--- src/rtl/spu_write_arbiter_pkg.sv ---
// Shared types and constants for the SPU i_next write arbiter.
package spu_write_arbiter_pkg;

    typedef enum logic [1:0] {
        ARB_IDLE  = 2'b01,
        ARB_ISSUE = 2'b10
    } arb_state_t;

    localparam int STALL_CNT_W = 16;

    // Width of an index into n requesters (at least 1 bit).
    function automatic int clog2(input int n);
        int r;
        r = 1;
        for (int k = 1; k < 32; k++) begin
            if ((1 << k) < n) begin
                r = k + 1;
            end
        end
        return r;
    endfunction

endpackage

--- src/rtl/spu_write_arbiter_rr_pick.sv ---
// Combinational round-robin picker: first valid index after last_grant, wrapping.
module spu_write_arbiter_rr_pick #(
    parameter int NUM_SPU = 4,
    parameter int PTRW    = 2
) (
    input  logic [NUM_SPU-1:0] valid,
    input  logic [PTRW-1:0]    last_grant,
    output logic [NUM_SPU-1:0] winner,
    output logic [PTRW-1:0]    win_idx,
    output logic               win_any
);

    // Scan farthest-to-nearest so the nearest valid index after last_grant wins.
    always_comb begin
        int idx_s;
        winner  = {NUM_SPU{1'b0}};
        win_idx = {PTRW{1'b0}};
        win_any = 1'b0;
        idx_s   = 0;
        for (int off = NUM_SPU; off >= 1; off--) begin
            idx_s = (int'(last_grant) + off) % NUM_SPU;
            if (valid[idx_s]) begin
                winner        = {NUM_SPU{1'b0}};
                winner[idx_s] = 1'b1;
                win_idx       = PTRW'(idx_s);
                win_any       = 1'b1;
            end else begin
                win_any = win_any;
            end
        end
    end

endmodule

--- src/rtl/spu_write_arbiter.sv ---
// Round-robin arbiter from NUM_SPU one-cycle write pulses onto one i_next write port.
// Optional stall counter enabled by defining SPU_WRITE_ARB_STATS_EN.
module spu_write_arbiter
    import spu_write_arbiter_pkg::*;
#(
    parameter int NUM_SPU  = 4,
    parameter int NUMWIDTH = 16,
    parameter int TAGBITS  = 1
) (
    input  logic                            clk,
    input  logic                            asyn_reset_n,
    input  logic [NUM_SPU-1:0]              req_write_i_next,
    input  logic [NUM_SPU*(NUMWIDTH+1)-1:0] i_next_data,
    input  logic [NUM_SPU*TAGBITS-1:0]      dst_tag,
    input  logic                            mem_ready,
    output logic                            mem_we,
    output logic [TAGBITS-1:0]              mem_addr,
    output logic [NUMWIDTH:0]               mem_wdata,
    output logic [NUM_SPU-1:0]              grant,
    output logic [NUM_SPU-1:0]              pending,
    output logic                            overflow
`ifdef SPU_WRITE_ARB_STATS_EN
    ,
    output logic [STALL_CNT_W-1:0]          stall_count
`endif
);

    localparam int PTRW = clog2(NUM_SPU);

    arb_state_t            state_r, state_nxt_s;
    logic [NUM_SPU-1:0]    slot_valid_r;
    logic [NUMWIDTH:0]     slot_data_r [NUM_SPU];
    logic [TAGBITS-1:0]    slot_tag_r  [NUM_SPU];
    logic [NUM_SPU-1:0]    grant_r;
    logic [PTRW-1:0]       grant_idx_r, last_grant_r;
    logic                  mem_we_r, overflow_r;
    logic [TAGBITS-1:0]    mem_addr_r;
    logic [NUMWIDTH:0]     mem_wdata_r;

    logic                  accept_s, load_win_s, overflow_hit_s;
    logic [NUM_SPU-1:0]    acc_mask_s, pick_valid_s, win_onehot_s;
    logic [PTRW-1:0]       pick_last_s, win_idx_s;
    logic                  win_any_s;

    // While issuing, the slot being accepted is excluded and the search starts after it.
    always_comb begin
        accept_s = (state_r == ARB_ISSUE) && mem_ready;
        if (accept_s) begin
            acc_mask_s = grant_r;
        end else begin
            acc_mask_s = {NUM_SPU{1'b0}};
        end
        if (state_r == ARB_ISSUE) begin
            pick_valid_s = slot_valid_r & ~grant_r;
            pick_last_s  = grant_idx_r;
        end else begin
            pick_valid_s = slot_valid_r;
            pick_last_s  = last_grant_r;
        end
        overflow_hit_s = |(req_write_i_next & slot_valid_r & ~acc_mask_s);
    end

    spu_write_arbiter_rr_pick #(
        .NUM_SPU (NUM_SPU),
        .PTRW    (PTRW)
    ) u_rr_pick (
        .valid      (pick_valid_s),
        .last_grant (pick_last_s),
        .winner     (win_onehot_s),
        .win_idx    (win_idx_s),
        .win_any    (win_any_s)
    );

    // Next-state and winner-load decision.
    always_comb begin
        state_nxt_s = state_r;
        load_win_s  = 1'b0;
        case (state_r)
            ARB_IDLE: begin
                if (win_any_s) begin
                    state_nxt_s = ARB_ISSUE;
                    load_win_s  = 1'b1;
                end else begin
                    state_nxt_s = ARB_IDLE;
                end
            end
            ARB_ISSUE: begin
                if (mem_ready && win_any_s) begin
                    load_win_s = 1'b1;
                end else if (mem_ready) begin
                    state_nxt_s = ARB_IDLE;
                end else begin
                    state_nxt_s = ARB_ISSUE;
                end
            end
            default: begin
                state_nxt_s = ARB_IDLE;
            end
        endcase
    end

    // FSM state, write-valid, round-robin pointer and sticky overflow.
    always_ff @(posedge clk or negedge asyn_reset_n) begin
        if (!asyn_reset_n) begin
            state_r      <= ARB_IDLE;
            mem_we_r     <= 1'b0;
            last_grant_r <= PTRW'(NUM_SPU - 1);
            overflow_r   <= 1'b0;
        end else begin
            state_r  <= state_nxt_s;
            mem_we_r <= (state_nxt_s == ARB_ISSUE);
            if (accept_s) begin
                last_grant_r <= grant_idx_r;
            end
            if (overflow_hit_s) begin
                overflow_r <= 1'b1;
            end
        end
    end

    // Write address/data/grant only move on a new winner or on the final acceptance.
    always_ff @(posedge clk or negedge asyn_reset_n) begin
        if (!asyn_reset_n) begin
            grant_r     <= {NUM_SPU{1'b0}};
            grant_idx_r <= {PTRW{1'b0}};
            mem_addr_r  <= {TAGBITS{1'b0}};
            mem_wdata_r <= {(NUMWIDTH+1){1'b0}};
        end else if (load_win_s) begin
            grant_r     <= win_onehot_s;
            grant_idx_r <= win_idx_s;
            mem_addr_r  <= slot_tag_r[win_idx_s];
            mem_wdata_r <= slot_data_r[win_idx_s];
        end else if (accept_s) begin
            grant_r <= {NUM_SPU{1'b0}};
        end
    end

    // Holding slots: a slot freed by acceptance this edge may be refilled on the same edge.
    always_ff @(posedge clk or negedge asyn_reset_n) begin
        if (!asyn_reset_n) begin
            slot_valid_r <= {NUM_SPU{1'b0}};
            for (int i = 0; i < NUM_SPU; i++) begin
                slot_data_r[i] <= {(NUMWIDTH+1){1'b0}};
                slot_tag_r[i]  <= {TAGBITS{1'b0}};
            end
        end else begin
            for (int i = 0; i < NUM_SPU; i++) begin
                if (req_write_i_next[i] && (!slot_valid_r[i] || acc_mask_s[i])) begin
                    slot_valid_r[i] <= 1'b1;
                    slot_data_r[i]  <= i_next_data[i*(NUMWIDTH+1) +: (NUMWIDTH+1)];
                    slot_tag_r[i]   <= dst_tag[i*TAGBITS +: TAGBITS];
                end else if (acc_mask_s[i]) begin
                    slot_valid_r[i] <= 1'b0;
                end
            end
        end
    end

`ifdef SPU_WRITE_ARB_STATS_EN
    logic [STALL_CNT_W-1:0] stall_count_r;

    // Saturating count of cycles where a write is offered but not taken.
    always_ff @(posedge clk or negedge asyn_reset_n) begin
        if (!asyn_reset_n) begin
            stall_count_r <= {STALL_CNT_W{1'b0}};
        end else if ((state_r == ARB_ISSUE) && !mem_ready && (stall_count_r != {STALL_CNT_W{1'b1}})) begin
            stall_count_r <= stall_count_r + {{(STALL_CNT_W-1){1'b0}}, 1'b1};
        end
    end

    assign stall_count = stall_count_r;
`endif

    assign mem_we    = mem_we_r;
    assign mem_addr  = mem_addr_r;
    assign mem_wdata = mem_wdata_r;
    assign grant     = grant_r;
    assign pending   = slot_valid_r;
    assign overflow  = overflow_r;

endmodule

--- config.mk ---
export PLATFORM = ihp-sg13g2
export DESIGN_NAME = spu_write_arbiter
export DESIGN_NICKNAME = d
export VERILOG_FILES = /design/src/rtl/spu_write_arbiter_pkg.sv /design/src/rtl/spu_write_arbiter_rr_pick.sv /design/src/rtl/spu_write_arbiter.sv
export SDC_FILE = /design/constraint.sdc
export NUM_CORES = 1
export LEC_CHECK = 0
export ABC_AREA = 1
export BUFFER_PORTS_ARGS = -buffer_cell sg13g2_buf_2
export CAP_MARGIN = 40
export CORE_MARGIN = 24
export CORE_UTILIZATION = 55
export CTS_CLUSTER_SIZE = 4
export DETAILED_ROUTE_END_ITERATION = 16
export MAX_ROUTING_LAYER = Metal4
export PLACE_DENSITY = 0.79
export SYNTH_ARGS = -nofsm -noshare
export SYNTH_HDL_FRONTEND = slang
export SYNTH_SLANG_ARGS = --single-unit
--- constraint.sdc ---
create_clock -name clk -period 1.8 [get_ports clk]
set_input_delay 0.09 -clock clk [delete_from_list [all_inputs] [get_ports clk]]
set_output_delay 0.09 -clock clk [all_outputs]
set_load 0.005 [all_outputs]
Word-level counts from Yosys, hierarchy flattened
Cells that the tools add are included.
- RAM bits: 0
- ROM bits: 0
- output and inout port bits: 28
- latch bits: 0
- memories kept: 0
- bits in registers: 166
- bitwise gates (word level): 10
- reductions and logical operators: 28
- $mul: 0
- $lt $le $gt $ge: 9
- equal/unequal tests: 3
- div/mod/pow operators: 0
- shifts and indexed selects: 0
- multiplexer cells: 58
- add/subtract/negate cells: 4
- operators by type and width (cell ; count):
    $mux W32 ; 5
    $add A32 B3 Y32 const B ; 2
    $bmux W17 S2 ; 1
    $mux W17 ; 2
    $ge A33 B3 Y1 const B ; 1
    $not A32 Y33 ; 1
    $add A32 B2 Y32 const B ; 1
    $add A32 B4 Y32 const B ; 1
    $mux W4 ; 8
    $mux W1 ; 28
    $lt A3 B4 Y1 const B ; 4
    $and A4 B4 Y4 ; 3
    $ge A3 B1 Y1 const B ; 4
    $bmux W1 S2 ; 5
    $logic_and A1 B1 Y1 ; 10
    $reduce_bool A2 Y1 ; 5
    $demux W1 S2 ; 4
    $not A4 Y4 ; 2
    $reduce_or A2 Y1 ; 4
    $mux W2 ; 3
    $and A1 B1 Y1 ; 4
    $eq A2 B2 Y1 const B ; 2
    $logic_not A1 Y1 ; 4
    $logic_or A1 B1 Y1 ; 4
    other kinds (4) ; 4

Logic depth before layout (Yosys ltp)
Gate-level depths: netlist of run 1.
- word-level depth: 16
- depth in mapped cells: 20
- mapped depth without buffers: 18

By module
Synthesis of run 1 repeated with hierarchy kept, for this count alone.
- cells, all modules: 1021
- area, all modules: 15135.6 sq um
- by module, submodules not included (module ; area an instance (sq um) ; cells an instance ; times used):
    spu_write_arbiter ; 13860.2 ; 867 ; 1
    spu_write_arbiter_rr_pick ; 1275.5 ; 154 ; 1

Worst setup path after synthesis of run 1
No wires, ideal clock.
- kind: register to register
- from: reg, netlist name mem_we
- to: reg mem_wdata_r[2], in the netlist mem_wdata[2]
- buffers on the path: 4
- setup slack: 0.207 ns
- cell stages (with the launch flop): 19
- data arrival time: 1.474 ns
- cells stage by stage: dfrbpq_1 buf_8 nand2_2 nand2_2 nand2_2 buf_8 nand2_1 nand2_2 nand2_2 nand2_2 inv_4 nand2_2 nand2_2 nand2_2 buf_8 buf_8 o21ai_1 nand2_1 nand3_1
- RTL lines (element ; line ; text):
    end signal, assigned ; spu_write_arbiter.sv:127 ; mem_wdata_r <= {(NUMWIDTH+1){1'b0}};
    end signal, assigned ; spu_write_arbiter.sv:132 ; mem_wdata_r <= slot_data_r[win_idx_s];
    end, declared ; spu_write_arbiter.sv:38 ; logic [NUMWIDTH:0] mem_wdata_r;

Final worst setup path of run 1
- from: reg state_r[0]
- to: reg mem_wdata_r[3], in the netlist mem_wdata[3]
- longest elaborated chain between the ends: 14
- elaborated cells on any way between the ends: 36
- classes of those cells: add/sub (4); eq/ne (2); mux (28); bitwise (1); reduce/logical (1)
- RTL lines (element ; line ; text):
    start, declared ; spu_write_arbiter.sv:30 ; arb_state_t state_r, state_nxt_s;
    start signal, assigned ; spu_write_arbiter.sv:110 ; state_r <= state_nxt_s;
    $eq A2 B2 Y1 ; spu_write_arbiter.sv:53, spu_write_arbiter.sv:78 ;
    $mux W32 ; spu_write_arbiter.sv:53 ; if (state_r == ARB_ISSUE) begin
    $add A32 B4 Y32 ; spu_write_arbiter_rr_pick.sv:21 ; idx_s = (int'(last_grant) + off) % NUM_SPU;
    $bmux W1 S2 ; spu_write_arbiter_rr_pick.sv:22 ; if (valid[idx_s]) begin
    $mux W1 (not written as such) (2 in a row) ; spu_write_arbiter_rr_pick.sv:22 ;
    $mux W32 (4 in a row) ; spu_write_arbiter_rr_pick.sv:22 ;
    $not A32 Y33 (not written as such) ; spu_write_arbiter.sv:132 ;
    $bmux W17 S2 ; spu_write_arbiter.sv:132 ;
    $mux W17 (not written as such) (2 in a row) ; spu_write_arbiter.sv:132 ;
Several ways; a longest one is shown, not always the timed one. The select of a mux whose other input is x is not followed.
A chain may end at the register's enable or synchronous reset.

==> results of run 1 <==
==> power by group through the flow <==
stage / Combinational (uW) / Clock (uW) / Sequential (uW)
final: 5280 / 1250 / 5100
after global routing: 5820 / 1360 / 5180
after CTS: 4680 / 1270 / 5090
after detailed placement: 4490 / 0 / 5120
after global placement: 4360 / 0 / 5100
after floorplan: 3680 / 0 / 4990
==> per-layer routing <==
metal	wire (um)	vias to the layer above	share of wire
Metal5	0	-	0
Metal4	1535	0	0.065
Metal3	8850	257	0.38
Metal2	13070	2299	0.56
Metal1	-	2567	-
==> cells by family after synthesis <==
logic type	Yosys count
muxes	40
AOI/OAI and AO/OA	67
and+or+nand+nor	301
buffers and inverters	88
DFF	107
==> cell type report <==
| class | instances | area (um2) |
|---|---|---|
| timing repair buffer | 280 | 3152 |
| clock inverter | 5 | 27.22 |
| fill | 703 | 4191 |
| inverter | 57 | 328.4 |
| clock buffer | 17 | 391.9 |
| multi-input combinational | 408 | 3876 |
| sequential | 107 | 5245 |
==> sequential cells by signal, summed over array words and instances (netlist names), 3 cells and up <==
signal and flops:
grant 4, grant_idx_r 3, last_grant_r 3, mem_wdata 17
pending 4, slot_data_r 68, slot_tag_r 4
==> cell usage in the layout (no fill, tap or decap), types with 28 or more instances in the layout <==
cell,instances
nor2_1,43
dfrbpq_1,105
a21oi_1,37
nand2b_1,30
mux2_1,40
inv_1,56
o21ai_1,28
nand2_2,32
nand2_1,115
buf_2,123
nand3_1,65
dlygate4sd3_1,76
buf_1,65
==> through the flow <==
stage                     setup WS, ns  setup TNS (ns)
after floorplan                 0.2072               0
after global placement         0.06602               0
after detailed placement      -0.01832        -0.06521
after CTS                     0.002539               0
after global routing          -0.08448          -1.023
final                          0.02140               0
==> repair_timing <==
item                                   in CTS  in global routing
setup buffers                              10                 17
setup endpoints to repair                  15                 25
gates resized for setup                     3                 36
pin swaps                                   2                 15
hold buffers                               76                  0
endpoints found under the hold margin      76                  0
==> how the worst max path moves through the flow <==
| stage | from | end | slack [ns] | cells past startpoint |
|---|---|---|---|---|
| 2_1_floorplan | mem_we | mem_wdata[2] | 0.21 | 18 |
| 3_3_place_gp | mem_we | mem_wdata[13] | 0.07 | 17 |
| 3_5_place_dp | state_r[0] | mem_wdata[5] | -0.02 | 17 |
| 4_1_cts | state_r[0] | mem_wdata[5] | 0.003 | 18 |
| 5_1_grt | state_r[0] | mem_wdata[16] | -0.08 | 20 |
| 6_report | state_r[0] | mem_wdata[3] | 0.02 | 16 |
==> critical path, stage by stage (launching register included) <==
cell	delay, ns
dfrbpq_2	0.21
nand2_2	0.08
buf_2	0.10
nand2b_2	0.03
nand2_2	0.10
buf_1	0.10
nand2_2	0.03
nand2_2	0.08
o21ai_1	0.18
buf_1	0.12
inv_1	0.03
nand3_1	0.05
nand2_2	0.13
nor2_2	0.14
buf_2	0.13
nand3_1	0.08
nand3_1	0.05
==> flow_summary.yaml, run 1 <==
outcome:
  outcome: "finished, violations left"
  violations: "fanout limit"
cts:
  cts.sink_count: 107
  cts.root.buffer_cell: "buf_4"
  clock_tree.htree_level_count: 4
  clock_tree_from_tritoncts: "built"
  clk-insertion-delay-late_ns: 0.34
  cts_made_buffers: 17
  cts-root-to-sink-buffers: 2
  clk_pin_slew_worst_paths_ns: 0.04
setup_path:
  flop2flop_setup_slack_ns: 0.02
  r2r.worst_path.cells: 16
  ff_to_ff_start: "state_r[0]"
  setup.worst_path.end_class: "flip-flop"
  reg2reg_to: "mem_wdata[3]"
  critPathMaxFanout: 7
  timing_worst_setup_path_type: "reg -> reg"
  worstPathRequired_ns: 2.01
  startpoint_class: "flip-flop"
  crit_arrival_ns: 1.99
drt:
  via_per_inst: 5.862
  drt_first_iter_violations: 420
  finalWirelength_um: 23450
  route.detailed.wl_per_inst_um: 26.83
  route.antenna.remaining_nets: 0
  drt_drc_violations_left: 0
  drt_first_pass_iters: 5
  routed-via-count: 5123
synth:
  synth_most_common_cell: "nand2_1"
  ys_warn_count: 1
  post_synth_xor_area_fraction: 0
  yosys_most_used_dff: "dfrbpq_1"
  synth_area_leaders: "dfrbpq_1 53%, nand2_1 8.9%, mux2_1 7.3%"
  synth_top_cell_by_area: "dfrbpq_1"
  synth.distinct_cells: 26
  synth_cells: 603
  muxShareOfSynthArea: 0.07345
  synth_simple_gate_area_frac: 0.2539
  synth_common_cells: "121 x nand2_1, 107 x dfrbpq_1, 65 x nand3_1, 54 x inv_1, 45 x nor2_1"
  yosysTopAreaCellShare: 0.5305
  post_synth_instance_area_mm2: 0.009881
  synth.net_count: 682
  sequential_element_share_of_the_synthesized_area: 0.5305
  synth.ff_latch_count: 107
  mapped_avg_cell_area_um2: 16.39
  synth_compound_gate_area_share: 0.06187
  synth_comb_area_leader: "simple AND/OR/NAND/NOR gates"
timing:
  report.final.setup_viol: 0
  fin_crit_ns: 1.779
  grt_setup_unrepaired: "yes"
  final-hold-violation-count: 0
  drv_slew: 0
  tightest_slew_ns: 0.2512
  fin_skew_ns: 0.007408
  whs_ns: 0.04293
  achievable_clock_frequency_mhz: 562.2
  slew-limit-headroom: 0.8998
  number_of_max_fanout_violations_in_the_final_report: 1
  min_period_over_period: 0.9881
final_layout:
  num_antenna_cells: 0
  utilization: 0.7565
  post_route_cells_drive_above_1_share: 0.2334
  cell_area_after_layout_mm2: 0.01302
  final_cells: 874
  fin_nets: 950
  area_delta_synth_final_pct: 31.77
die:
  die_height_um: 182.0
  initial_util: 0.5741
  die_x_um: 182.0
  coreArea_mm2: 0.01721
  floorplan.io_pins: 107
  floorplan_row_count: 34
  fp.dieArea_mm2: 0.03314
  tapCellCount: 0
global_route:
  antenna_found_initial: 0
  wire_length_of_the_first_global_routing_pass_um: 35050
  vias_in_the_first_global_route: 4940
  globalRouteOverflowTotal: 0
  globalRoutemetal4Util: 0.004555
  grt_use_metal2: 0.2580
  grt_busiest_layer: "Metal2"
  groute.usage.overall: 0.1285
  grt_start_max_net_pins: 17
  global_route.usage.metal3: 0.1242
placed_design:
  detailed_place_hpwl_um: 16350
  placed_cells: 749
  dpl_cell_area_mm2: 0.01098
  place.gp.congestion: 0.6527
  place.port_buffers: 106
min_path:
  min-delay-path-class: "in -> reg"
  hold-path-endpoint: "pending[3]"
  hold_path_depth: 4
  hp-start: "mem_ready"
power:
  total_leakage_power_uw: 0.3791
  seq_power_share: 0.438
  power.density_cell_area_mw_per_mm2: 893.4
  power_switching_share: 0.3201
  power.share.clock: 0.108
  internal-power_uw: 7908
  p_comb_frac: 0.454
  net-switching-power_uw: 3724
  finalPower_uw: 11630
  power.ir.vdd_worst_mv: 15.70
run:
  max_cap_violations: 0
Power figures use the tool's default switching activity.
==> run 2, diff against run 1 <==
Settings changed: ABC_AREA 1 to 0.
==> run 2 against run 1 <==
Against the previous run: the run still ends with fanout limit unresolved; largest power group is now registers; maximum frequency up 5.0%; critical path type unchanged; via count decreased by 23%; clock skew is 0.0032 ns lower; non-clock buffer count is 37 lower; utilization down 2.3 points; final area down 9.2%; synthesized area down 6.5%; critical endpoint is now mem_wdata[6]; count of clock-buffer cells in the layout unchanged; global-route usage is 0.57 points lower; critical path depth fell by 6; worst hold slack worse by 0.017 ns; final cell count fell by 26%.
==> flow_summary.yaml, run 2 <==
synth:
  mapped_avg_cell_area_um2: 22.58
  post_synth_instance_area_mm2: 0.009235
  synth_common_cells: "107 x dfrbpq_1, 93 x mux2_1, 35 x o21ai_1, 22 x a22oi_1, 18 x nor2b_1"
  ys_warn_count: 1
  synth_cells: 409
  yosysTopAreaCellShare: 0.5676
  synth_area_leaders: "dfrbpq_1 57%, mux2_1 18%, o21ai_1 3.4%"
  synth.net_count: 488
  yosys_most_used_dff: "dfrbpq_1"
  synth.distinct_cells: 28
  synth_top_cell_by_area: "dfrbpq_1"
  synth.ff_latch_count: 107
  synth_most_common_cell: "dfrbpq_1"
  sequential_element_share_of_the_synthesized_area: 0.5676
global_route:
  grt_start_max_net_pins: 17
  groute.usage.overall: 0.1228
  globalRouteOverflowTotal: 0
  vias_in_the_first_global_route: 4211
  wire_length_of_the_first_global_routing_pass_um: 31010
  antenna_found_initial: 0
placed_design:
  place.port_buffers: 106
  detailed_place_hpwl_um: 14850
  place.gp.congestion: 0.6780
  placed_cells: 545
drt:
  route.detailed.wl_per_inst_um: 31.26
  metal3_layer_wire_length_in_the_routed_design_um: 8206
  finalWirelength_um: 20160
  drt-metal2-wl_um: 11230
  via_per_inst: 6.105
  drt_first_iter_violations: 297
  drt_drc_violations_left: 0
  routed-via-count: 3938
  drt_first_pass_iters: 5
  route.antenna.remaining_nets: 0
  metal4RoutedLength_um: 724
setup_path:
  crit_path_max_incr_delay_ns: 0.23
  timing_worst_setup_path_type: "reg -> reg"
  worstPathRequired_ns: 2.02
  startpoint_class: "flip-flop"
  crit_arrival_ns: 1.91
  setup.worst_path.end_class: "flip-flop"
  cpMostUsedCell: "a21o_1"
  critPathMaxFanout: 8
  crit_chain: "a21o_1, nand4_1, a21o_1, a221oi_1, buf_2, buf_4, buf_1, nor2b_1, a21oi_1, o21ai_1"
  crit_path_top_delay_cell: "dfrbpq_2"
die:
  initial_util: 0.5734
  die_height_um: 177.6
  floorplan.io_pins: 107
  fp.dieArea_mm2: 0.03153
  die_x_um: 177.6
  floorplan_row_count: 33
  tapCellCount: 0
  coreArea_mm2: 0.01611
timing:
  min_period_over_period: 0.9414
  totalNegativeSetupSlack_ns: 0
  final-hold-violation-count: 0
  grt_setup_unrepaired: "no"
  report.final.setup_viol: 0
  achievable_clock_frequency_mhz: 590.2
  whs_ns: 0.02582
  fin_crit_ns: 1.694
  number_of_max_fanout_violations_in_the_final_report: 1
  fin_skew_ns: 0.004174
  slew-limit-headroom: 0.8870
  tightest_slew_ns: 0.2833
  drv_slew: 0
final_layout:
  fin_nets: 721
  largest_register: "slot_data_r"
  commonest_non_fill_non_tap_cells_in_the_layout: "114 x buf_2, 105 x dfrbpq_1, 93 x mux2_1"
  layout_commonest_cell: "buf_2"
  post_route_cells_drive_above_1_share: 0.2434
  num_antenna_cells: 0
  final_cells: 645
  largest_reg_flops: 68
  nFillCells: 614
  area_delta_synth_final_pct: 27.98
outcome:
  outcome: "finished, violations left"
  violations: "fanout limit"
cts:
  cts_made_buffers: 17
  clock_tree.htree_level_count: 4
  cts.root.buffer_cell: "buf_4"
  cts-root-to-sink-buffers: 2
  clk_pin_slew_worst_paths_ns: 0.04
  cts.sink_count: 107
  clock_tree_from_tritoncts: "built"
  clk-insertion-delay-late_ns: 0.34
power:
  seq_power_share: 0.540
  power_switching_share: 0.2586
  net-switching-power_uw: 2473
  internal-power_uw: 7091
  total_leakage_power_uw: 0.3830
  power.density_cell_area_mw_per_mm2: 809.2
  power.ir.vdd_worst_mv: 6.859
  p_comb_frac: 0.331
  power.share.clock: 0.129
run:
  max_cap_violations: 0
min_path:
  min-delay-path-class: "in -> reg"
==> run 2: changes by cell type in the layout (fill, tap and decap cells not counted), sizes merged, moves of 25 or more <==
cell	delta
nand2	-128
nand3	-57
mux2	+54
inv	-46
nor2	-42
buf	-38
nand2b	-25
==> run 2: per-layer routing <==
| metal | share of wire | track usage |
|---|---|---|
| Metal2 | 0.56 | 0.2364 |
| Metal4 | 0.036 | 0.001296 |
| Metal3 | 0.41 | 0.1288 |
| Metal5 | 0 | - |
==> run 2: logic make-up after synthesis <==
| logic type | Yosys count | synth area share |
|---|---|---|
| buffers and inverters | 40 | 0.07172 |
| AO/OA/AOI/OAI | 90 | 0.1023 |
| AND/OR/NAND/NOR | 78 | 0.07348 |
| multiplexers | 94 | 0.1849 |
| flip-flops | 107 | 0.5676 |
==> run 2: power by group through the flow <==
| stage | sequential, uW | combinational, uW | clock [uW] |
|---|---|---|---|
| 2_1_floorplan | 5010 | 2720 | 0 |
| 3_3_place_gp | 5160 | 2870 | 0 |
| 3_5_place_dp | 5190 | 3000 | 0 |
| 4_1_cts | 5150 | 3120 | 1240 |
| 5_1_grt | 5250 | 3450 | 1330 |
| 6_report | 5170 | 3170 | 1230 |
==> run 2: worst max-delay path, delay by kind of cell, from the launching register on <==
family | cells | cell delay, ns
compound gates | 5 | 0.64
buf+inv | 3 | 0.45
flops | 1 | 0.23
simple gates | 2 | 0.24
==> run 2: area by class of cell <==
class | instances | area (um2) | share of cell area
inverter | 11 | 59.88 | 0.005066
sequential | 107 | 5245 | 0.4438
clock inverter | 5 | 27.22 | 0.002303
multi-input combinational | 262 | 3331 | 0.2819
timing repair buffer | 243 | 2763 | 0.2338
clock buffer | 17 | 391.9 | 0.03316
==> run 2: final timing paths <==
kind | start | endpoint | cells past startpoint | slack (ns)
setup / recovery | state_r[0] | mem_wdata[6] | 10 | 0.11
hold / removal | mem_ready | state_r[0] | 3 | 0.03
setup reg to reg | state_r[0] | mem_wdata[6] | 10 | 0.11
hold reg to reg | last_grant_r[0] | last_grant_r[0] | 2 | 0.29
max in group asynchronous | asyn_reset_n | mem_wdata[13] | 5 | 0.83
min in group asynchronous | asyn_reset_n | slot_data_r[45] | 2 | 0.34
==> run 2: through the flow <==
stage	cell area [um2]	util	total power, uW	setup WS, ns
after floorplan	9235	-	7731	0.2755
after global placement	10130	0.6290	8034	0.2019
after detailed placement	10130	0.6290	8185	0.1127
after CTS	11810	0.7331	9516	0.1017
after global routing	11820	0.7338	10030	0.002379
final	11820	0.7338	9564	0.1055
==> run 2: repair_timing <==
item,4_1_cts,5_1_grt
resized for setup,0,2
hold endpoints to repair,78,0
endpoints found under the setup margin,0,6
hold buffers,77,0
setup buffers,0,1
==> run 3, diff against run 2 <==
Settings changed: RECOVER_POWER from default to 50.
Clock period 1.8 ns to 1.7 ns, I/O delays scaled along.
==> run 3 against run 2 <==
Against the previous run: the run still ends with fanout limit unresolved; via count increased by 3.4%; maximum frequency rose by 3.4%; total power rose by 7.2%; final area barely moved; register-to-register slack got worse by 0.04 ns; non-clock buffer count is 10 higher; global-route usage up 0.36 points; utilization about the same; largest cell class unchanged.
==> flow_summary.yaml, run 3 (same netlist as run 2, synthesis figures left out) <==
outcome:
  outcome: "finished, violations left"
  violations: "fanout limit"
drt:
  route.detailed.wl_per_inst_um: 31.83
  route.antenna.remaining_nets: 0
  drt_first_pass_iters: 4
  via_per_inst: 6.217
  drt_first_iter_violations: 307
  drt_drc_violations_left: 0
  finalWirelength_um: 20850
  routed-via-count: 4072
final_layout:
  largest_reg_flops: 68
  largest_register: "slot_data_r"
  layout_commonest_cell: "dfrbpq_1"
  nFillCells: 639
  post_route_cells_drive_above_1_share: 0.2046
  fin_nets: 731
  final_cells: 655
  area_delta_synth_final_pct: 28.02
  cell_area_after_layout_mm2: 0.01182
  commonest_non_fill_non_tap_cells_in_the_layout: "105 x dfrbpq_1, 93 x mux2_1, 93 x buf_2"
  num_antenna_cells: 0
die:
  die_x_um: 177.6
  tapCellCount: 0
  coreArea_mm2: 0.01611
  fp.dieArea_mm2: 0.03153
  floorplan_row_count: 33
  die_height_um: 177.6
  initial_util: 0.5734
  floorplan.io_pins: 107
placed_design:
  place.port_buffers: 106
  place_ws_ns: -0.06092
  dpl_cell_area_mm2: 0.01008
  place.gp.congestion: 0.6734
  detailed_place_hpwl_um: 15330
  placed_cells: 546
timing:
  number_of_max_fanout_violations_in_the_final_report: 1
  fin_crit_ns: 1.639
  totalNegativeSetupSlack_ns: 0
  report.final.setup_viol: 0
  final_worst_setup_slack_ns: 0.06065
  min_period_over_period: 0.9643
  tightest_slew_ns: 0.3152
  fin_skew_ns: 0.004262
  whs_ns: 0.03082
  final-hold-violation-count: 0
  drv_slew: 0
  slew-limit-headroom: 0.8743
  achievable_clock_frequency_mhz: 610.0
cts:
  cts.sink_count: 107
  cts_made_buffers: 17
  clk-insertion-delay-late_ns: 0.34
  cts-root-to-sink-buffers: 2
  clk_pin_slew_worst_paths_ns: 0.04
  clock_tree.htree_level_count: 4
  cts.root.buffer_cell: "buf_4"
  clock_tree_from_tritoncts: "built"
setup_path:
  ff_to_ff_start: "state_r[0]"
  timing_worst_setup_path_type: "reg -> reg"
  setup.worst_path.end_class: "flip-flop"
  crit_path_max_incr_delay_ns: 0.23
  worstSetupStartpoint: "state_r[0]"
  worstPathRequired_ns: 1.90
  critPathMaxFanout: 8
  reg2reg_to: "mem_wdata[3]"
  startpoint_class: "flip-flop"
  flop2flop_setup_slack_ns: 0.06
  r2r.worst_path.cells: 10
  crit_chain: "nand3_1, a221oi_1, a21o_1, a221oi_1, buf_2, buf_8, buf_2, nor2b_1, a21oi_2, o21ai_1"
  crit_path_top_delay_cell: "dfrbpq_2"
  crit_arrival_ns: 1.84
global_route:
  antenna_found_initial: 0
  vias_in_the_first_global_route: 4357
  grt_start_max_net_pins: 17
  groute.usage.overall: 0.1264
  wire_length_of_the_first_global_routing_pass_um: 31870
  globalRouteOverflowTotal: 0
power:
  power.density_cell_area_mw_per_mm2: 867.3
  power.ir.vdd_worst_mv: 7.231
  total_leakage_power_uw: 0.3785
run:
  max_cap_violations: 0
min_path:
  hold-path-endpoint: "mem_we"
  min-delay-path-class: "in -> reg"
  hp-start: "mem_ready"
  hold_path_depth: 3
==> run 3: changes by cell type in the layout (fill, tap and decap cells not counted) <==
cell / change
buf_1: +35
and2_2: +1
buf_8: -1
buf_4: -3
a21oi_2: +1
a21oi_1: -1
and2_1: -1
buf_2: -21
==> run 3: critical path: cells and delay by family (launching register included) <==
| kind | cells | cell delay [ns] |
|---|---|---|
| AO/OA/AOI/OAI | 5 | 0.62 |
| flip-flops | 1 | 0.23 |
| AND/OR/NAND/NOR | 2 | 0.30 |
| buffers and inverters | 3 | 0.35 |
==> run 3: what timing repair did <==
item                       4_1_cts  5_1_grt
gates resized for setup          2       14
setup endpoints to repair        9       40
hold endpoints to repair        79        0
pin swaps                        2        3
setup buffers                    5        5
hold buffers                    77        0
==> run 3: area by class of cell <==
class	instances	area, um2	area share
Clock buffer	17	391.9	0.03315
Clock inverter	5	27.22	0.002302
Inverter	11	59.88	0.005064
Multi-Input combinational cell	262	3339	0.2824
Sequential cell	107	5245	0.4437
Timing Repair Buffer	253	2760	0.2334
==> run 3: metal layers <==
| metal | wire length (um) | share of wire | up-vias | global-route usage |
|---|---|---|---|---|
| Metal5 | 0 | 0 | - | - |
| Metal4 | 1176 | 0.056 | 0 | 0.007491 |
| Metal2 | 11030 | 0.53 | 1857 | 0.2358 |
| Metal1 | - | - | 2027 | - |
| Metal3 | 8646 | 0.41 | 188 | 0.1337 |
==> run 3: through the flow <==
stage | total power, uW | utilization
detailed placement | 8628 | 0.6255
CTS | 10100 | 0.7321
finish | 10250 | 0.7340
global placement | 8471 | 0.6255
floorplan | 8186 | -
global route | 10770 | 0.7340
==> run 3: how the worst max path moves through the flow <==
stage / end / slack [ns] / cells past startpoint
after CTS: mem_wdata[3] / 0.03 / 11
after global routing: mem_wdata[3] / -0.07 / 10
after detailed placement: mem_wdata[3] / -0.06 / 10
final: mem_wdata[3] / 0.06 / 10
after floorplan: mem_wdata[10] / 0.18 / 11
after global placement: mem_wdata[1] / 0.06 / 9
==> run 3: power by group <==
part / switching [uW] / internal, uW
Combinational: 1610 / 1850
Sequential: 485 / 4990
Clock: 602 / 720
